File: src/rtl/bomber_pkg.sv
// Shared types for the bomber player controller: cell coordinates, FSM states
// and the decoded movement direction.
package bomber_pkg;

    localparam int COORD_W = 4;

    typedef logic [COORD_W-1:0] coord_t;

    typedef enum logic [1:0] {
        S_IDLE,
        S_CHECK,
        S_HOLD
    } state_t;

    typedef enum logic [2:0] {
        DIR_NONE,
        DIR_UP,
        DIR_DOWN,
        DIR_LEFT,
        DIR_RIGHT
    } dir_t;

endpackage

File: src/rtl/key_debounce.sv
// Single-key debouncer: the stable level follows the raw key only after
// DEB_CYCLES consecutive raw samples that disagree with it.
module key_debounce #(
    parameter int DEB_CYCLES = 4
) (
    input  logic clk,
    input  logic rst,
    input  logic raw,
    output logic stable
);

    localparam int CW = (DEB_CYCLES > 1) ? $clog2(DEB_CYCLES) : 1;
    localparam logic [CW-1:0] RELOAD = CW'(DEB_CYCLES - 1);

    logic [CW-1:0] cnt;

    // Down-counter runs while raw differs from stable; terminal count flips stable.
    always_ff @(posedge clk) begin
        if (rst) begin
            stable <= 1'b0;
            cnt    <= RELOAD;
        end else if (raw == stable) begin
            cnt <= RELOAD;
        end else if (cnt == '0) begin
            stable <= raw;
            cnt    <= RELOAD;
        end else begin
            cnt <= cnt - 1'b1;
        end
    end

endmodule

File: src/rtl/bomber_player_ctrl.sv
// Player movement and bomb-placement controller for a grid playfield.
//
//   state   | meaning
//   --------+-----------------------------------------------------------
//   S_IDLE  | no direction being acted on; waits for a debounced key
//   S_CHECK | one cycle: target cell presented on the wall query port
//   S_HOLD  | key still held; down-counter times the next auto-repeat
module bomber_player_ctrl
    import bomber_pkg::*;
#(
    parameter int GRID_W     = 15,
    parameter int GRID_H     = 13,
    parameter int START_X    = 1,
    parameter int START_Y    = 1,
    parameter int DEB_CYCLES = 4,
    parameter int REPEAT_DLY = 8,
    parameter int REPEAT_PER = 4
) (
    input  logic               clk,
    input  logic               rst,
    input  logic               up,
    input  logic               down,
    input  logic               left,
    input  logic               right,
    input  logic               action,
    output logic [COORD_W-1:0] query_x,
    output logic [COORD_W-1:0] query_y,
    output logic               query_valid,
    input  logic               query_wall,
    output logic [COORD_W-1:0] pos_x,
    output logic [COORD_W-1:0] pos_y,
    output logic               moved,
    output logic               bomb_req,
    input  logic               bomb_ack,
    output logic [COORD_W-1:0] bomb_x,
    output logic [COORD_W-1:0] bomb_y
);

    localparam int HMAX = (REPEAT_DLY > REPEAT_PER) ? REPEAT_DLY : REPEAT_PER;
    localparam int HCW  = $clog2(HMAX + 1);
    localparam logic [HCW-1:0] LOAD_DLY = HCW'(REPEAT_DLY);
    localparam logic [HCW-1:0] LOAD_PER = HCW'(REPEAT_PER);
    // Leaving S_HOLD at 2 absorbs the HOLD->CHECK and CHECK->move edges, so
    // consecutive moved pulses are exactly REPEAT_DLY / REPEAT_PER apart.
    localparam logic [HCW-1:0] HOLD_TC  = HCW'(2);

    logic [4:0] keys_raw;
    logic [4:0] keys;

    assign keys_raw = {action, right, left, down, up};

    for (genvar i = 0; i < 5; i++) begin : g_deb
        key_debounce #(.DEB_CYCLES(DEB_CYCLES)) u_deb (
            .clk    (clk),
            .rst    (rst),
            .raw    (keys_raw[i]),
            .stable (keys[i])
        );
    end

    state_t         state;
    dir_t           dir;
    dir_t           hold_dir;
    logic [HCW-1:0] hold_cnt;
    logic           rep;
    coord_t         tgt_x;
    coord_t         tgt_y;
    logic           tgt_in;
    logic           act_prev;

    // Fixed-priority direction pick: up > down > left > right.
    always_comb begin
        dir = DIR_NONE;
        if (keys[0])      dir = DIR_UP;
        else if (keys[1]) dir = DIR_DOWN;
        else if (keys[2]) dir = DIR_LEFT;
        else if (keys[3]) dir = DIR_RIGHT;
    end

    // Neighbouring cell in the active direction and whether it is on the grid.
    always_comb begin
        tgt_x  = pos_x;
        tgt_y  = pos_y;
        tgt_in = 1'b0;
        case (dir)
            DIR_UP: begin
                tgt_y  = pos_y - 1'b1;
                tgt_in = (pos_y != '0);
            end
            DIR_DOWN: begin
                tgt_y  = pos_y + 1'b1;
                tgt_in = (pos_y != coord_t'(GRID_H - 1));
            end
            DIR_LEFT: begin
                tgt_x  = pos_x - 1'b1;
                tgt_in = (pos_x != '0);
            end
            DIR_RIGHT: begin
                tgt_x  = pos_x + 1'b1;
                tgt_in = (pos_x != coord_t'(GRID_W - 1));
            end
            default: ;
        endcase
    end

    // Movement FSM with registered query, position and moved outputs.
    always_ff @(posedge clk) begin
        if (rst) begin
            state       <= S_IDLE;
            pos_x       <= coord_t'(START_X);
            pos_y       <= coord_t'(START_Y);
            moved       <= 1'b0;
            query_valid <= 1'b0;
            query_x     <= '0;
            query_y     <= '0;
            hold_cnt    <= '0;
            hold_dir    <= DIR_NONE;
            rep         <= 1'b0;
        end else begin
            moved       <= 1'b0;
            query_valid <= 1'b0;
            case (state)
                S_IDLE: begin
                    if (dir != DIR_NONE) begin
                        hold_dir <= dir;
                        if (tgt_in) begin
                            state       <= S_CHECK;
                            query_valid <= 1'b1;
                            query_x     <= tgt_x;
                            query_y     <= tgt_y;
                            rep         <= 1'b0;
                        end else begin
                            state    <= S_HOLD;
                            hold_cnt <= LOAD_DLY;
                        end
                    end
                end
                S_CHECK: begin
                    if (!query_wall) begin
                        pos_x <= query_x;
                        pos_y <= query_y;
                        moved <= 1'b1;
                    end
                    state    <= S_HOLD;
                    hold_cnt <= rep ? LOAD_PER : LOAD_DLY;
                end
                S_HOLD: begin
                    if (dir != hold_dir) begin
                        state <= S_IDLE;
                    end else if (hold_cnt <= HOLD_TC) begin
                        if (tgt_in) begin
                            state       <= S_CHECK;
                            query_valid <= 1'b1;
                            query_x     <= tgt_x;
                            query_y     <= tgt_y;
                            rep         <= 1'b1;
                        end else begin
                            hold_cnt <= LOAD_PER;
                        end
                    end else begin
                        hold_cnt <= hold_cnt - 1'b1;
                    end
                end
                default: state <= S_IDLE;
            endcase
        end
    end

    // Bomb request: captured on a debounced action edge, held until acked.
    always_ff @(posedge clk) begin
        if (rst) begin
            act_prev <= 1'b0;
            bomb_req <= 1'b0;
            bomb_x   <= '0;
            bomb_y   <= '0;
        end else begin
            act_prev <= keys[4];
            if (!bomb_req) begin
                if (keys[4] && !act_prev) begin
                    bomb_req <= 1'b1;
                    bomb_x   <= pos_x;
                    bomb_y   <= pos_y;
                end
            end else if (bomb_ack) begin
                bomb_req <= 1'b0;
            end
        end
    end

endmodule

File: config.mk
export PLATFORM = asap7
export DESIGN_NAME = bomber_player_ctrl
export DESIGN_NICKNAME = d
export VERILOG_FILES = /design/src/rtl/bomber_pkg.sv /design/src/rtl/key_debounce.sv /design/src/rtl/bomber_player_ctrl.sv
export SDC_FILE = /design/constraint.sdc
export NUM_CORES = 1
export LEC_CHECK = 0
export ABC_AREA = 0
export BUFFER_PORTS_ARGS = -buffer_cell BUFx2_ASAP7_75t_R
export CORE_MARGIN = 1
export CORE_UTILIZATION = 63
export CORNER = TC
export CTS_CLUSTER_DIAMETER = 5
export DETAILED_ROUTE_END_ITERATION = 10
export PLACE_DENSITY = 0.95
export SETUP_SLACK_MARGIN = 15.0
export SLEW_MARGIN = 20
export SYNTH_ARGS = -nofsm -noshare
export SYNTH_HDL_FRONTEND = slang
export SYNTH_SLANG_ARGS = --single-unit
File: constraint.sdc
# times in ps, capacitances in fF
create_clock -name clk -period 610 [get_ports clk]
set_clock_uncertainty 10 [all_clocks]
set_input_delay 30.5 -clock clk [delete_from_list [all_inputs] [get_ports clk]]
set_output_delay 30.5 -clock clk [all_outputs]
set_load 0.5 [all_outputs]
==> results of run 1 <==
kinds of logic after synthesis:
| family | after synthesis | share of synthesized area (%) |
|---|---|---|
| compound gates | 66 | 21.2 |
| xor+xnor | 20 | 8.05 |
| fa+ha+maj | 3 | 1.35 |
| buf+inv | 62 | 8.93 |
| flops | 53 | 38.8 |
| simple gates | 94 | 21.7 |
report_power, final:
group	switching [mW]	leakage [nW]	internal, mW	total, mW
logic	0.0132	30.4	0.0145	0.0277
registers	0.00462	11.6	0.108	0.113
clock network	0.0371	1.95	0.0425	0.0796
total	0.0550	43.9	0.165	0.220
through the flow:
step | cell area, µm² | hold WS (ps) | setup WS (ps) | power, mW | cells
global route | 45.1 | 5.27 | 244 | 0.224 | 396
global placement | 42.6 | 47.9 | 275 | 0.143 | 376
floorplan | 39.8 | 36.9 | 302 | 0.140 | 298
detailed placement | 42.6 | 49.0 | 269 | 0.144 | 376
finish | 45.1 | 5.45 | 253 | 0.220 | 396
CTS | 44.7 | 0.425 | 255 | 0.219 | 391
cell type report:
class	instances	share of cell area, %
inverter	47	4.66
timing repair buffer	47	7.60
clock buffer	7	2.75
sequential	53	34.3
multi-input combinational	183	46.2
clock inverter	1	0.776
tap	58	3.75
critical path, stage by stage, from the launching register on:
cell and delay, ps:
DFFHQNx1 97, AND3x2 50, AND2x4 24, FAx1 23, INVx1 16, AND3x1 31
AO21x1 20, XNOR2x2 35, AND3x1 18, AOI211x1 15
path summary, 6_finish.rpt:
| path | cells after the start | endpoint | slack, ps | from |
|---|---|---|---|---|
| worst max-delay path | 9 | query_x[2] | 253 | g_deb[0].u_deb.stable |
| worst min-delay path | 2 | hold_cnt[0] | 5 | rst |
| worst max register to register | 9 | query_x[2] | 253 | g_deb[0].u_deb.stable |
| worst min register to register | 1 | query_y[3] | 49 | query_y[3] |
sequential cells by signal, summed over array words and instances, names as in the netlist:
| name | flops |
|---|---|
| g_deb.u_deb.stable | 5 |
| pos_x | 4 |
| bomb_x | 4 |
| hold_cnt | 4 |
| bomb_req | 1 |
| state | 2 |
| query_x | 4 |
| bomb_y | 4 |
| query_valid | 1 |
| moved | 1 |
| pos_y | 4 |
| act_prev | 1 |
| query_y | 4 |
| rep | 1 |
| hold_dir | 3 |
| g_deb.u_deb.cnt | 10 |
routing by layer:
| layer | track usage (%) | vias up | routed length, µm |
|---|---|---|---|
| M2 | 17.4 | 1421 | 243 |
| M6 | 0 | 0 | 0 |
| M4 | 2.44 | 21 | 57 |
| M1 | - | 1070 | - |
| M7 | 0 | - | 0 |
| M3 | 19.1 | 143 | 351 |
| M5 | 2.20 | 0 | 15 |
repair_timing:
| item | 4_1_cts | 5_1_grt |
|---|---|---|
| resized for setup | 0 | 0 |
| setup buffers | 0 | 0 |
| hold endpoints to repair | 6 | 5 |
| hold buffers | 7 | 5 |
Yosys cell counts:
| library cell | number |
|---|---|
| DFFHQNx1 | 53 |
| INVx1 | 44 |
| NAND2x1 | 37 |
| OA211x2 | 25 |
| AND3x1 | 17 |
| OR3x1 | 14 |
| XNOR2x2 | 14 |
| BUFx2 | 10 |
| OA21x2 | 9 |
| AO21x1 | 8 |
| AOI211x1 | 8 |
| XOR2x2 | 6 |
| AND2x2 | 5 |
| BUFx6f | 5 |
| NOR2x1 | 5 |
| OR4x1 | 5 |
| AND4x1 | 4 |
| OAI21x1 | 4 |
| AO31x2 | 3 |
| AOI21x1 | 3 |
| INVx2 | 3 |
| AND2x4 | 2 |
| FAx1 | 2 |
| AND3x2 | 1 |
| AND5x1 | 1 |
| AO21x2 | 1 |
| AO222x2 | 1 |
| AOI221x1 | 1 |
| AOI22x1 | 1 |
| MAJx2 | 1 |
| NAND2x2 | 1 |
| NAND3x1 | 1 |
| OA31x2 | 1 |
| OAI22x1 | 1 |
| OR2x2 | 1 |
==> load_flow_metrics.sql, run 1 <==
INSERT INTO impl_metrics (metric_group, metric, value, unit) VALUES
('worst_setup_path', 'worst_ep_arrival_time', '392', 'ps'),
('timing', 'final_max_slew_viol_count', '0', ''),
('clock_tree', 'cts.sink_count', '53', ''),
('yosys', 'synth_warnings', '1', ''),
('pwr', 'power-per-cell-area', '4880', 'nW/µm²'),
('global_route', 'grt-ovfl-total', '0', ''),
('clock_tree', 'cts_tree', 'done', ''),
('worst_setup_path', 'end_kind', 'flip-flop', ''),
('route', 'route.final.wire_length', '668', 'µm'),
('worst_setup_path', 'worst-path-max-fanout', '10', ''),
('yosys', 'post_synth_main_area_contributors', 'DFFHQNx1, NAND2x1, OA211x2', ''),
('clock_tree', 'cts_max_level', '2', ''),
('worst_setup_path', 'crit_path_start_kind', 'flip-flop', ''),
('global_route', 'first_global_vias', '2563', ''),
('timing', 'minimum_clock_period_after_layout', '357', 'ps'),
('route', 'routed_via_density', '6.70', ''),
('worst_setup_path', 'worst-endpoint-required', '646', 'ps'),
('pwr', 'power.static_leakage', '43.9', 'nW'),
('yosys', 'cell_count_after_synthesis', '298', ''),
('finish', 'most-common-layout-cells', 'DFFHQNx1, BUFx2, INVx1', ''),
('yosys', 'synth_top_cell_by_area', 'DFFHQNx1', ''),
('clock_tree', 'clock_tree.buffer_depth', '2', ''),
('global_route', 'grt_first_pass_wirelength', '1110', 'µm'),
('finish', 'seqCellArea', '15.5', 'µm²'),
('finish', 'post-route-util', '73.1', '%'),
('yosys', 'synth.ff_latch_count', '53', ''),
('place', 'gpl.final_weighted_congestion', '0.513', ''),
('floorplanning', 'floorplan.initialDensity', '64.5', '%'),
('timing', 'period_share', '58.5', '%'),
('global_route', 'pin_count_of_the_biggest_net_entering_global_routing', '29', ''),
('worst_setup_path', 'critPathKind', 'reg2reg', ''),
('clock_tree', 'numCtsBuffers', '5', ''),
('finish', 'layout-drive-gt1-share', '38.2', '%'),
('finish', 'multiInputGateArea', '20.8', 'µm²'),
('finish', 'layout.filler_cells', '300', ''),
('yosys', 'syn_area', '39.8', 'µm²'),
('global_route', 'grtUsageTotal', '8.55', '%'),
('floorplanning', 'core_area', '61.7', 'µm²'),
('timing', 'final-hold-violation-count', '0', ''),
('route', 'first_iter_violations', '82', ''),
('timing', 'max_clock_freq', '2800', 'MHz'),
('clock_tree', 'worst_skew_pair_latency', '63', 'ps'),
('route', 'number_of_vias_in_the_routed_layout', '2655', ''),
('finish', 'ant_diodes', '0', ''),
('floorplanning', 'floorplan.die_area', '99.0', 'µm²'),
('worst_hold_path', 'hold_path.class', 'in2reg', ''),
('clock_tree', 'clk_root_buffer_cell', 'BUFx2', ''),
('yosys', 'synth.top_cell.area_share', '38.8', '%'),
('floorplanning', 'row_count', '29', ''),
('yosys', 'ys_seq_area_share', '38.8', '%'),
('floorplanning', 'die_w', '9.95', 'µm'),
('floorplanning', 'chipHeight', '9.95', 'µm'),
('yosys', 'mappedNetlistNets', '309', ''),
('place', 'post-dp-hpwl', '498', 'µm'),
('route', 'wire_per_inst', '1.69', 'µm'),
('route', 'drt-pass1-iter-count', '4', ''),
('yosys', 'synthesis.area_per_instance', '0.134', 'µm²'),
('finish', 'fin_nets', '348', ''),
('timing', 'max-slew-margin-rel', '47.4', '%'),
('floorplanning', 'floorplan.io_pins', '36', ''),
('finish', 'areaGrowthSynthToFinish', '13.2', '%'),
('place', 'place.port_buffers', '35', ''),
('timing', 'setup_viol', '0', ''),
('run_status', 'outcome', 'completed', ''),
('route', 'drt.antenna.violating_nets', '0', ''),
('timing', 'unrepaired_setup_endpoints_after_global_routing', 'no', ''),
('timing', 'final.setup.tns', '0', 'ps'),
('yosys', 'synth_cell_type_count', '35', ''),
('route', 'remaining_drc_errors', '0', ''),
('flow_run', 'max_cap_viol_count', '0', ''),
('pwr', 'vdd_drop_max', '1.55', 'mV'),
('finish', 'layout.cells.most_common', 'DFFHQNx1', ''),
('timing', 'tightestPinTransition', '168', 'ps'),
('clock_tree', 'clk_transition_reported_paths', '54', 'ps');
Note: power is estimated with default switching activity, not from simulation.
==> run 2: changes to the inputs <==
--- a/config.mk
+++ b/config.mk
@@ -8,11 +8,11 @@
 export ABC_AREA = 0
 export BUFFER_PORTS_ARGS = -buffer_cell BUFx2_ASAP7_75t_R
 export CORE_MARGIN = 1
-export CORE_UTILIZATION = 63
+export CORE_UTILIZATION = 53
 export CORNER = TC
 export CTS_CLUSTER_DIAMETER = 5
 export DETAILED_ROUTE_END_ITERATION = 10
-export PLACE_DENSITY = 0.95
+export PLACE_DENSITY = 0.88
 export SETUP_SLACK_MARGIN = 15.0
 export SLEW_MARGIN = 20
 export SYNTH_ARGS = -nofsm -noshare
==> constraint.sdc (replaced) <==
# times in ps, capacitances in fF
create_clock -name clk -period 295 [get_ports clk]
set_clock_uncertainty 10 [all_clocks]
set_input_delay 14.75 -clock clk [delete_from_list [all_inputs] [get_ports clk]]
set_output_delay 14.75 -clock clk [all_outputs]
set_load 0.5 [all_outputs]
==> run 2 against run 1 <==
  * The run now ends with setup timing unresolved
  * Worst setup slack worse by 270 ps
  * Core utilization is 3.5 points lower
  * Sequential share of layout area fell by 3.6 points
  * Final area increased by 12%
  * Cell count grew 16%
  * Via count rose by 14%
  * Sequential power rose by 100%
  * Combinational power rose to 2.7 times the previous value
  * Maximum frequency up 13%
  * Critical path type unchanged
  * Largest power group unchanged
==> load_flow_metrics.sql, run 2 (synthesized netlist as in run 1, its figures left out) <==
INSERT INTO impl_metrics (metric_group, metric, value, unit) VALUES
('worst_setup_path', 'cp_top_family', 'simple AND/OR/NAND/NOR gates', ''),
('timing', 'unrepaired_setup_endpoints_after_global_routing', 'yes', ''),
('clock_tree', 'clk_root_buffer_cell', 'BUFx2', ''),
('pwr', 'vdd_drop_max', '2.59', 'mV'),
('global_route', 'grt_first_pass_wirelength', '1250', 'µm'),
('worst_setup_path', 'crit_path_start_kind', 'flip-flop', ''),
('route', 'number_of_vias_in_the_routed_layout', '3017', ''),
('route', 'first_iter_violations', '43', ''),
('route', 'm4RoutedLength', '78', 'µm'),
('floorplanning', 'die_w', '10.7', 'µm'),
('place', 'placement.setup.worst_slack', '-7.28', 'ps'),
('worst_setup_path', 'end_kind', 'flip-flop', ''),
('timing', 'final-hold-violation-count', '0', ''),
('pwr', 'power-per-cell-area', '8200', 'nW/µm²'),
('finish', 'layout.cells.non_filler', '458', ''),
('route', 'm2_length', '297', 'µm'),
('finish', 'most-common-layout-cells', 'BUFx2, DFFHQNx1, BUFx3', ''),
('floorplanning', 'floorplan.initialDensity', '55.1', '%'),
('floorplanning', 'core_area', '72.3', 'µm²'),
('finish', 'layout.cells.most_common', 'BUFx2', ''),
('place', 'dp.cells', '411', ''),
('clock_tree', 'cts_tree', 'done', ''),
('floorplanning', 'row_count', '31', ''),
('place', 'post-dp-hpwl', '560', 'µm'),
('pwr', 'total_power', '0.413', 'mW'),
('timing', 'setup_viol', '14', ''),
('run_status', 'outcome', 'finished, violations left', ''),
('worst_setup_path', 'buffers_plus_inverters_on_the_worst_setup_path', '1', ''),
('worst_setup_path', 'worst-path-max-fanout', '3', ''),
('finish', 'areaGrowthSynthToFinish', '26.3', '%'),
('timing', 'final_max_slew_viol_count', '0', ''),
('timing', 'period_share', '107', '%'),
('place', 'gpl.final_weighted_congestion', '0.564', ''),
('clock_tree', 'worst_skew_pair_latency', '61', 'ps'),
('timing', 'final.setup.worst_slack', '-19.8', 'ps'),
('worst_setup_path', 'worst-endpoint-required', '331', 'ps'),
('floorplanning', 'chipHeight', '10.7', 'µm'),
('route', 'routed_via_density', '6.59', ''),
('finish', 'fin_nets', '406', ''),
('clock_tree', 'clk_transition_reported_paths', '51', 'ps'),
('finish', 'biggestRegsByFlops', 'g_deb.u_deb.cnt x10, g_deb.u_deb.stable x5', ''),
('route', 'remaining_drc_errors', '0', ''),
('timing', 'minimum_clock_period_after_layout', '315', 'ps'),
('route', 'routed-wl-m3', '428', 'µm'),
('finish', 'regMostFlops', 'g_deb.u_deb.cnt', ''),
('global_route', 'grt-ovfl-total', '0', ''),
('place', 'place.port_buffers', '35', ''),
('clock_tree', 'clock_tree.buffer_depth', '2', ''),
('route', 'drt-pass1-iter-count', '4', ''),
('global_route', 'pin_count_of_the_biggest_net_entering_global_routing', '28', ''),
('timing', 'tightestPinTransition', '122', 'ps'),
('run_status', 'violations_in_the_final_reports', 'setup timing', ''),
('worst_setup_path', 'critPathKind', 'reg2reg', ''),
('worst_hold_path', 'hold_path.class', 'in2reg', ''),
('route', 'route.final.wire_length', '822', 'µm'),
('clock_tree', 'cts_max_level', '2', ''),
('worst_setup_path', 'cpMaxStageDelayCell', 'DFFHQNx1', ''),
('finish', 'largest_reg_flops', '10', ''),
('route', 'drt.antenna.violating_nets', '0', ''),
('floorplanning', 'floorplan.io_pins', '36', ''),
('worst_setup_path', 'crit_path_largest_cell_delay', '70', 'ps'),
('worst_setup_path', 'worst_ep_arrival_time', '351', 'ps'),
('route', 'wire_per_inst', '1.79', 'µm'),
('flow_run', 'max_cap_viol_count', '0', ''),
('clock_tree', 'cts.sink_count', '53', ''),
('finish', 'ant_diodes', '0', ''),
('clock_tree', 'numCtsBuffers', '5', ''),
('global_route', 'first_global_vias', '2790', ''),
('finish', 'layout-drive-gt1-share', '48.7', '%'),
('finish', 'layout.filler_cells', '334', ''),
('timing', 'final.setup.tns', '-124', 'ps'),
('timing', 'max-slew-margin-rel', '61.9', '%'),
('finish', 'post-route-util', '69.6', '%'),
('timing', 'max_clock_freq', '3180', 'MHz'),
('global_route', 'grtUsageTotal', '8.49', '%'),
('pwr', 'power.static_leakage', '55.9', 'nW'),
('worst_setup_path', 'timing.critical_path.cells', 'AND3x4 -> AND2x4 -> FAx1 -> INVx1 -> AND3x2 -> AOI21x1 -> XNOR2x2 -> AND3x1 -> AOI211x1', ''),
('floorplanning', 'floorplan.die_area', '114', 'µm²');
[run 2: cell type report]
class	instances	area, µm²	area share (%)
Tap cell	62	1.81	3.59
Multi-Input combinational cell	184	21.4	42.6
Sequential cell	53	15.5	30.7
Clock inverter	1	0.117	0.232
Inverter	47	2.14	4.26
Clock buffer	7	0.642	1.27
Timing Repair Buffer	104	8.75	17.4
[run 2: power by group]
part	switching (mW)	leakage, nW	internal (mW)
sequential	0.00745	11.6	0.223
combinational	0.0338	43.4	0.0397
clock	0.0711	0.870	0.0374
[run 2: path summary, 6_finish.rpt]
| kind | start | to | slack [ps] | cells past startpoint |
|---|---|---|---|---|
| min | action | g_deb[4].u_deb.stable | 4 | 4 |
| max | g_deb[1].u_deb.stable | query_x[3] | -20 | 9 |
| max reg2reg | g_deb[1].u_deb.stable | query_x[3] | -20 | 9 |
| min reg2reg | query_y[3] | query_y[3] | 50 | 1 |
[run 2: what timing repair did]
item | 4_1_cts | 5_1_grt
cloned | 1 | 0
hold endpoints to repair | 28 | 0
endpoints found under the setup margin | 14 | 15
hold buffers | 15 | 0
pin swaps | 16 | 16
setup buffers | 13 | 10
gates resized for setup | 6 | 5
[run 2: tightest hold or removal path: stages]
cell and delay, ps:
BUFx2 15, BUFx2 19, BUFx2 18, OA211x2 30
[run 2: metal layers]
layer / vias up / GRT usage (%) / part of all wire, %
M7: - / 0 / 0
M6: 0 / 0 / 0
M5: 0 / 1.69 / 2.1
M4: 20 / 2.34 / 9.5
M3: 185 / 18.4 / 52
M2: 1626 / 18.6 / 36
M1: 1186 / - / -
[run 2: metrics by stage]
| step | cell area [µm²] | hold WS [ps] |
|---|---|---|
| 2_1_floorplan | 39.9 | 21.2 |
| 3_3_place_gp | 45.6 | 38.1 |
| 3_5_place_dp | 45.6 | 38.7 |
| 4_1_cts | 49.1 | 3.35 |
| 5_1_grt | 50.3 | 0.962 |
| 6_report | 50.3 | 4.50 |
==> run 3: changes to the inputs <==
--- a/config.mk
+++ b/config.mk
@@ -7,9 +7,10 @@
 export LEC_CHECK = 0
 export ABC_AREA = 0
 export BUFFER_PORTS_ARGS = -buffer_cell BUFx2_ASAP7_75t_R
-export CORE_MARGIN = 1
+export CORE_MARGIN = 2
 export CORE_UTILIZATION = 53
 export CORNER = TC
+export CTS_BUF_LIST = BUFx16f_ASAP7_75t_R
 export CTS_CLUSTER_DIAMETER = 5
 export DETAILED_ROUTE_END_ITERATION = 10
 export PLACE_DENSITY = 0.88
@@ -17,4 +18,6 @@
 export SLEW_MARGIN = 20
 export SYNTH_ARGS = -nofsm -noshare
 export SYNTH_HDL_FRONTEND = slang
+export SYNTH_HIERARCHICAL = 1
+export SYNTH_MINIMUM_KEEP_SIZE = 0
 export SYNTH_SLANG_ARGS = --single-unit
==> run 3 against run 2 <==
  * The flow still finishes with violations (setup timing)
  * Count of clock-buffer cells in the layout is 2 lower
  * Sequential share of layout area is 0.25 points higher
  * Critical endpoint unchanged
  * Non-clock buffer count is 20 lower
  * Global-route usage is 2.4 points lower
  * Critical path depth stayed put
==> load_flow_metrics.sql, run 3 <==
INSERT INTO impl_metrics (metric_group, metric, value, unit) VALUES
('yosys', 'synth_top_cell_by_area', 'DFFHQNx1', ''),
('place', 'post-dp-hpwl', '584', 'µm'),
('clock_tree', 'clock_tree.buffer_depth', '2', ''),
('global_route', 'pin_count_of_the_biggest_net_entering_global_routing', '24', ''),
('global_route', 'globalRoute.busiestLayer', 'M3', ''),
('yosys', 'mappedNetlistNets', '315', ''),
('floorplanning', 'floorplan.io_pins', '36', ''),
('yosys', 'syn_area', '40.0', 'µm²'),
('global_route', 'grtUsageTotal', '6.10', '%'),
('route', 'number_of_vias_in_the_routed_layout', '2897', ''),
('finish', 'ant_diodes', '0', ''),
('clock_tree', 'cts_max_level', '2', ''),
('yosys', 'ys_seq_area_share', '38.6', '%'),
('route', 'remaining_drc_errors', '0', ''),
('route', 'route.final.wire_length', '786', 'µm'),
('worst_setup_path', 'worst-r2r-cell-count', '9', ''),
('clock_tree', 'worst_skew_pair_latency', '42', 'ps'),
('worst_setup_path', 'crit_path_start_kind', 'flip-flop', ''),
('worst_hold_path', 'hold_path.class', 'in2reg', ''),
('finish', 'largest_reg_flops', '10', ''),
('global_route', 'gr-usage-m4', '2.02', '%'),
('global_route', 'first_global_vias', '2797', ''),
('clock_tree', 'numCtsBuffers', '5', ''),
('timing', 'max_clock_freq', '3190', 'MHz'),
('timing', 'setup_viol', '14', ''),
('worst_setup_path', 'end_kind', 'flip-flop', ''),
('timing', 'final-hold-violation-count', '0', ''),
('finish', 'fin_nets', '393', ''),
('route', 'routed_via_density', '6.51', ''),
('clock_tree', 'clk_root_buffer_cell', 'BUFx16f', ''),
('finish', 'most-common-layout-cells', 'DFFHQNx1, INVx1, BUFx3', ''),
('yosys', 'synth_async_reset_ratio', '0', '%'),
('floorplanning', 'die_w', '12.7', 'µm'),
('global_route', 'grt-ovfl-total', '0', ''),
('timing', 'tightestPinTransition', '150', 'ps'),
('floorplanning', 'floorplan.initialDensity', '55.7', '%'),
('run_status', 'violations_in_the_final_reports', 'setup timing', ''),
('place', 'dp.cells', '425', ''),
('clock_tree', 'cts_tree', 'done', ''),
('pwr', 'portion_of_total_power_attributed_to_the_clock_network', '43.5', '%'),
('yosys', 'synthesis.area_per_instance', '0.132', 'µm²'),
('floorplanning', 'floorplan.die_area', '161', 'µm²'),
('route', 'drt-pass1-iter-count', '4', ''),
('worst_setup_path', 'critPathKind', 'reg2reg', ''),
('pwr', 'power.static_leakage', '55.9', 'nW'),
('pwr', 'vdd_drop_max', '3.27', 'mV'),
('pwr', 'p_seq_share', '49.4', '%'),
('yosys', 'netlist_top_cells_count', 'DFFHQNx1, INVx1, NAND2x1, OA211x2, OR3x1', ''),
('pwr', 'power-per-cell-area', '9110', 'nW/µm²'),
('run_status', 'outcome', 'finished, violations left', ''),
('floorplanning', 'core_area', '71.9', 'µm²'),
('pwr', 'netSwitchingFraction', '21.7', '%'),
('worst_setup_path', 'worst_ep_arrival_time', '328', 'ps'),
('yosys', 'synth.top_cell.area_share', '38.6', '%'),
('finish', 'layout-drive-gt1-share', '44.9', '%'),
('pwr', 'cell_internal_pwr', '0.356', 'mW'),
('timing', 'final.setup.tns', '-149', 'ps'),
('finish', 'areaGrowthSynthToFinish', '24.8', '%'),
('timing', 'unrepaired_setup_endpoints_after_global_routing', 'yes', ''),
('yosys', 'synth.ff_latch_count', '53', ''),
('place', 'gpl.final_weighted_congestion', '0.557', ''),
('clock_tree', 'cts.sink_count', '53', ''),
('finish', 'regMostFlops', 'g_deb.u_deb/cnt', ''),
('route', 'drt.antenna.violating_nets', '0', ''),
('finish', 'layout.cells.non_filler', '445', ''),
('worst_setup_path', 'setup_slack_on_the_worst_flop_to_flop_path', '-19', 'ps'),
('flow_run', 'max_cap_viol_count', '0', ''),
('clock_tree', 'clk_transition_reported_paths', '12', 'ps'),
('global_route', 'grt_util_m2', '12.8', '%'),
('floorplanning', 'chipHeight', '12.7', 'µm'),
('global_route', 'grt_first_pass_wirelength', '1320', 'µm'),
('timing', 'final_max_slew_viol_count', '0', ''),
('finish', 'biggestRegsByFlops', 'g_deb.u_deb/cnt x10, g_deb.u_deb/stable x5', ''),
('yosys', 'synth_warnings', '37', ''),
('finish', 'post-route-util', '69.5', '%'),
('place', 'place.port_buffers', '35', ''),
('timing', 'final.setup.worst_slack', '-18.8', 'ps'),
('yosys', 'synth_cell_type_count', '33', ''),
('pwr', 'combPwrFrac', '7.1', '%'),
('worst_setup_path', 'worst-endpoint-required', '309', 'ps'),
('worst_setup_path', 'worst-path-max-fanout', '5', ''),
('worst_hold_path', 'hold_path_depth', '3', ''),
('timing', 'max-slew-margin-rel', '53.2', '%'),
('yosys', 'synth_top_flop_cell', 'DFFHQNx1', ''),
('route', 'first_iter_violations', '65', ''),
('floorplanning', 'row_count', '31', ''),
('yosys', 'post_synth_main_area_contributors', 'DFFHQNx1, OA211x2, INVx1', ''),
('timing', 'period_share', '106', '%'),
('finish', 'layout.cells.most_common', 'DFFHQNx1', ''),
('pwr', 'switchingPower', '0.0988', 'mW'),
('global_route', 'grtUsagem3', '13.0', '%'),
('yosys', 'synth_most_common_cell', 'DFFHQNx1', ''),
('timing', 'minimum_clock_period_after_layout', '314', 'ps'),
('yosys', 'cell_count_after_synthesis', '304', ''),
('route', 'wire_per_inst', '1.77', 'µm');
==> run 3: changes by cell type after synthesis, sizes merged, moves of 3 or more <==
cell / before / now
NAND2: 38 / 25
AND3: 18 / 13
OA21: 9 / 15
AO21: 9 / 13
INV: 47 / 51
OR2: 1 / 4
OR3: 14 / 19
AND2: 7 / 11
AOI21: 3 / 8
==> run 3: logic make-up after synthesis <==
| family | Yosys count | synth area share, % |
|---|---|---|
| AOI/OAI and AO/OA | 76 | 22.8 |
| xor gates and xnor gates | 19 | 7.80 |
| adders and majority gates | 2 | 1.02 |
| buffers and inverters | 64 | 9.00 |
| DFF | 53 | 38.6 |
| and+or+nand+nor | 90 | 20.7 |
==> run 3: worst max-delay path, cell delays in order, from the launching register on <==
cell and delay [ps]:
DFFHQNx1 57, INVx2 16, OR2x2 29, OR3x1 33, FAx1 35, OR3x1 26, OR2x2 20, AO21x1 19
XNOR2x2 36, AOI211x1 15
==> run 3: path summary, 6_finish.rpt <==
| check | start | to |
|---|---|---|
| setup / recovery | g_deb[0].u_deb/stable | query_x[3] |
| hold / removal | down | g_deb[1].u_deb/stable |
| setup reg to reg | g_deb[0].u_deb/stable | query_x[3] |
| hold reg to reg | hold_cnt[3] | hold_cnt[3] |
==> run 3: layout make-up <==
type	instances	area, µm²
Inverter	51	2.32
Multi-Input combinational cell	187	21.5
Clock buffer	5	1.60
Tap cell	62	1.81
Fill cell	314	21.9
Sequential cell	53	15.5
Clock inverter	3	0.160
Timing Repair Buffer	84	7.10
==> run 3: metrics by stage <==
stage	power, mW	hold WS, ps	cell area, µm²	setup slack, ps
floorplan	0.253	12.7	40.3	-53.3
global placement	0.260	35.7	46.6	-20.5
detailed placement	0.260	35.6	46.6	-25.5
CTS	0.456	3.45	49.8	-19.6
global route	0.464	3.94	49.9	-27.1
finish	0.455	3.94	49.9	-18.8
==> run 3: routing by layer <==
| layer | vias to the layer above | wire, µm |
|---|---|---|
| M1 | 1163 | - |
| M2 | 1559 | 294 |
| M3 | 147 | 407 |
| M4 | 28 | 64 |
| M5 | 0 | 20 |
| M6 | 0 | 0 |
| M7 | - | 0 |
==> run 3: timing repair <==
item,4_1_cts,5_1_grt
resized for setup,9,0
setup buffers,10,1
cloned,0,0
setup endpoints to repair,17,16
pin swaps,12,7
hold buffers,2,0
hold endpoints to repair,5,0
==> run 3: power groups by stage <==
stage | logic, mW | registers [mW] | clock network, mW
finish | 0.0324 | 0.225 | 0.198
global route | 0.0337 | 0.224 | 0.206
CTS | 0.0321 | 0.225 | 0.199
detailed placement | 0.0303 | 0.230 | 0
global placement | 0.0297 | 0.230 | 0
floorplan | 0.0236 | 0.229 | 0
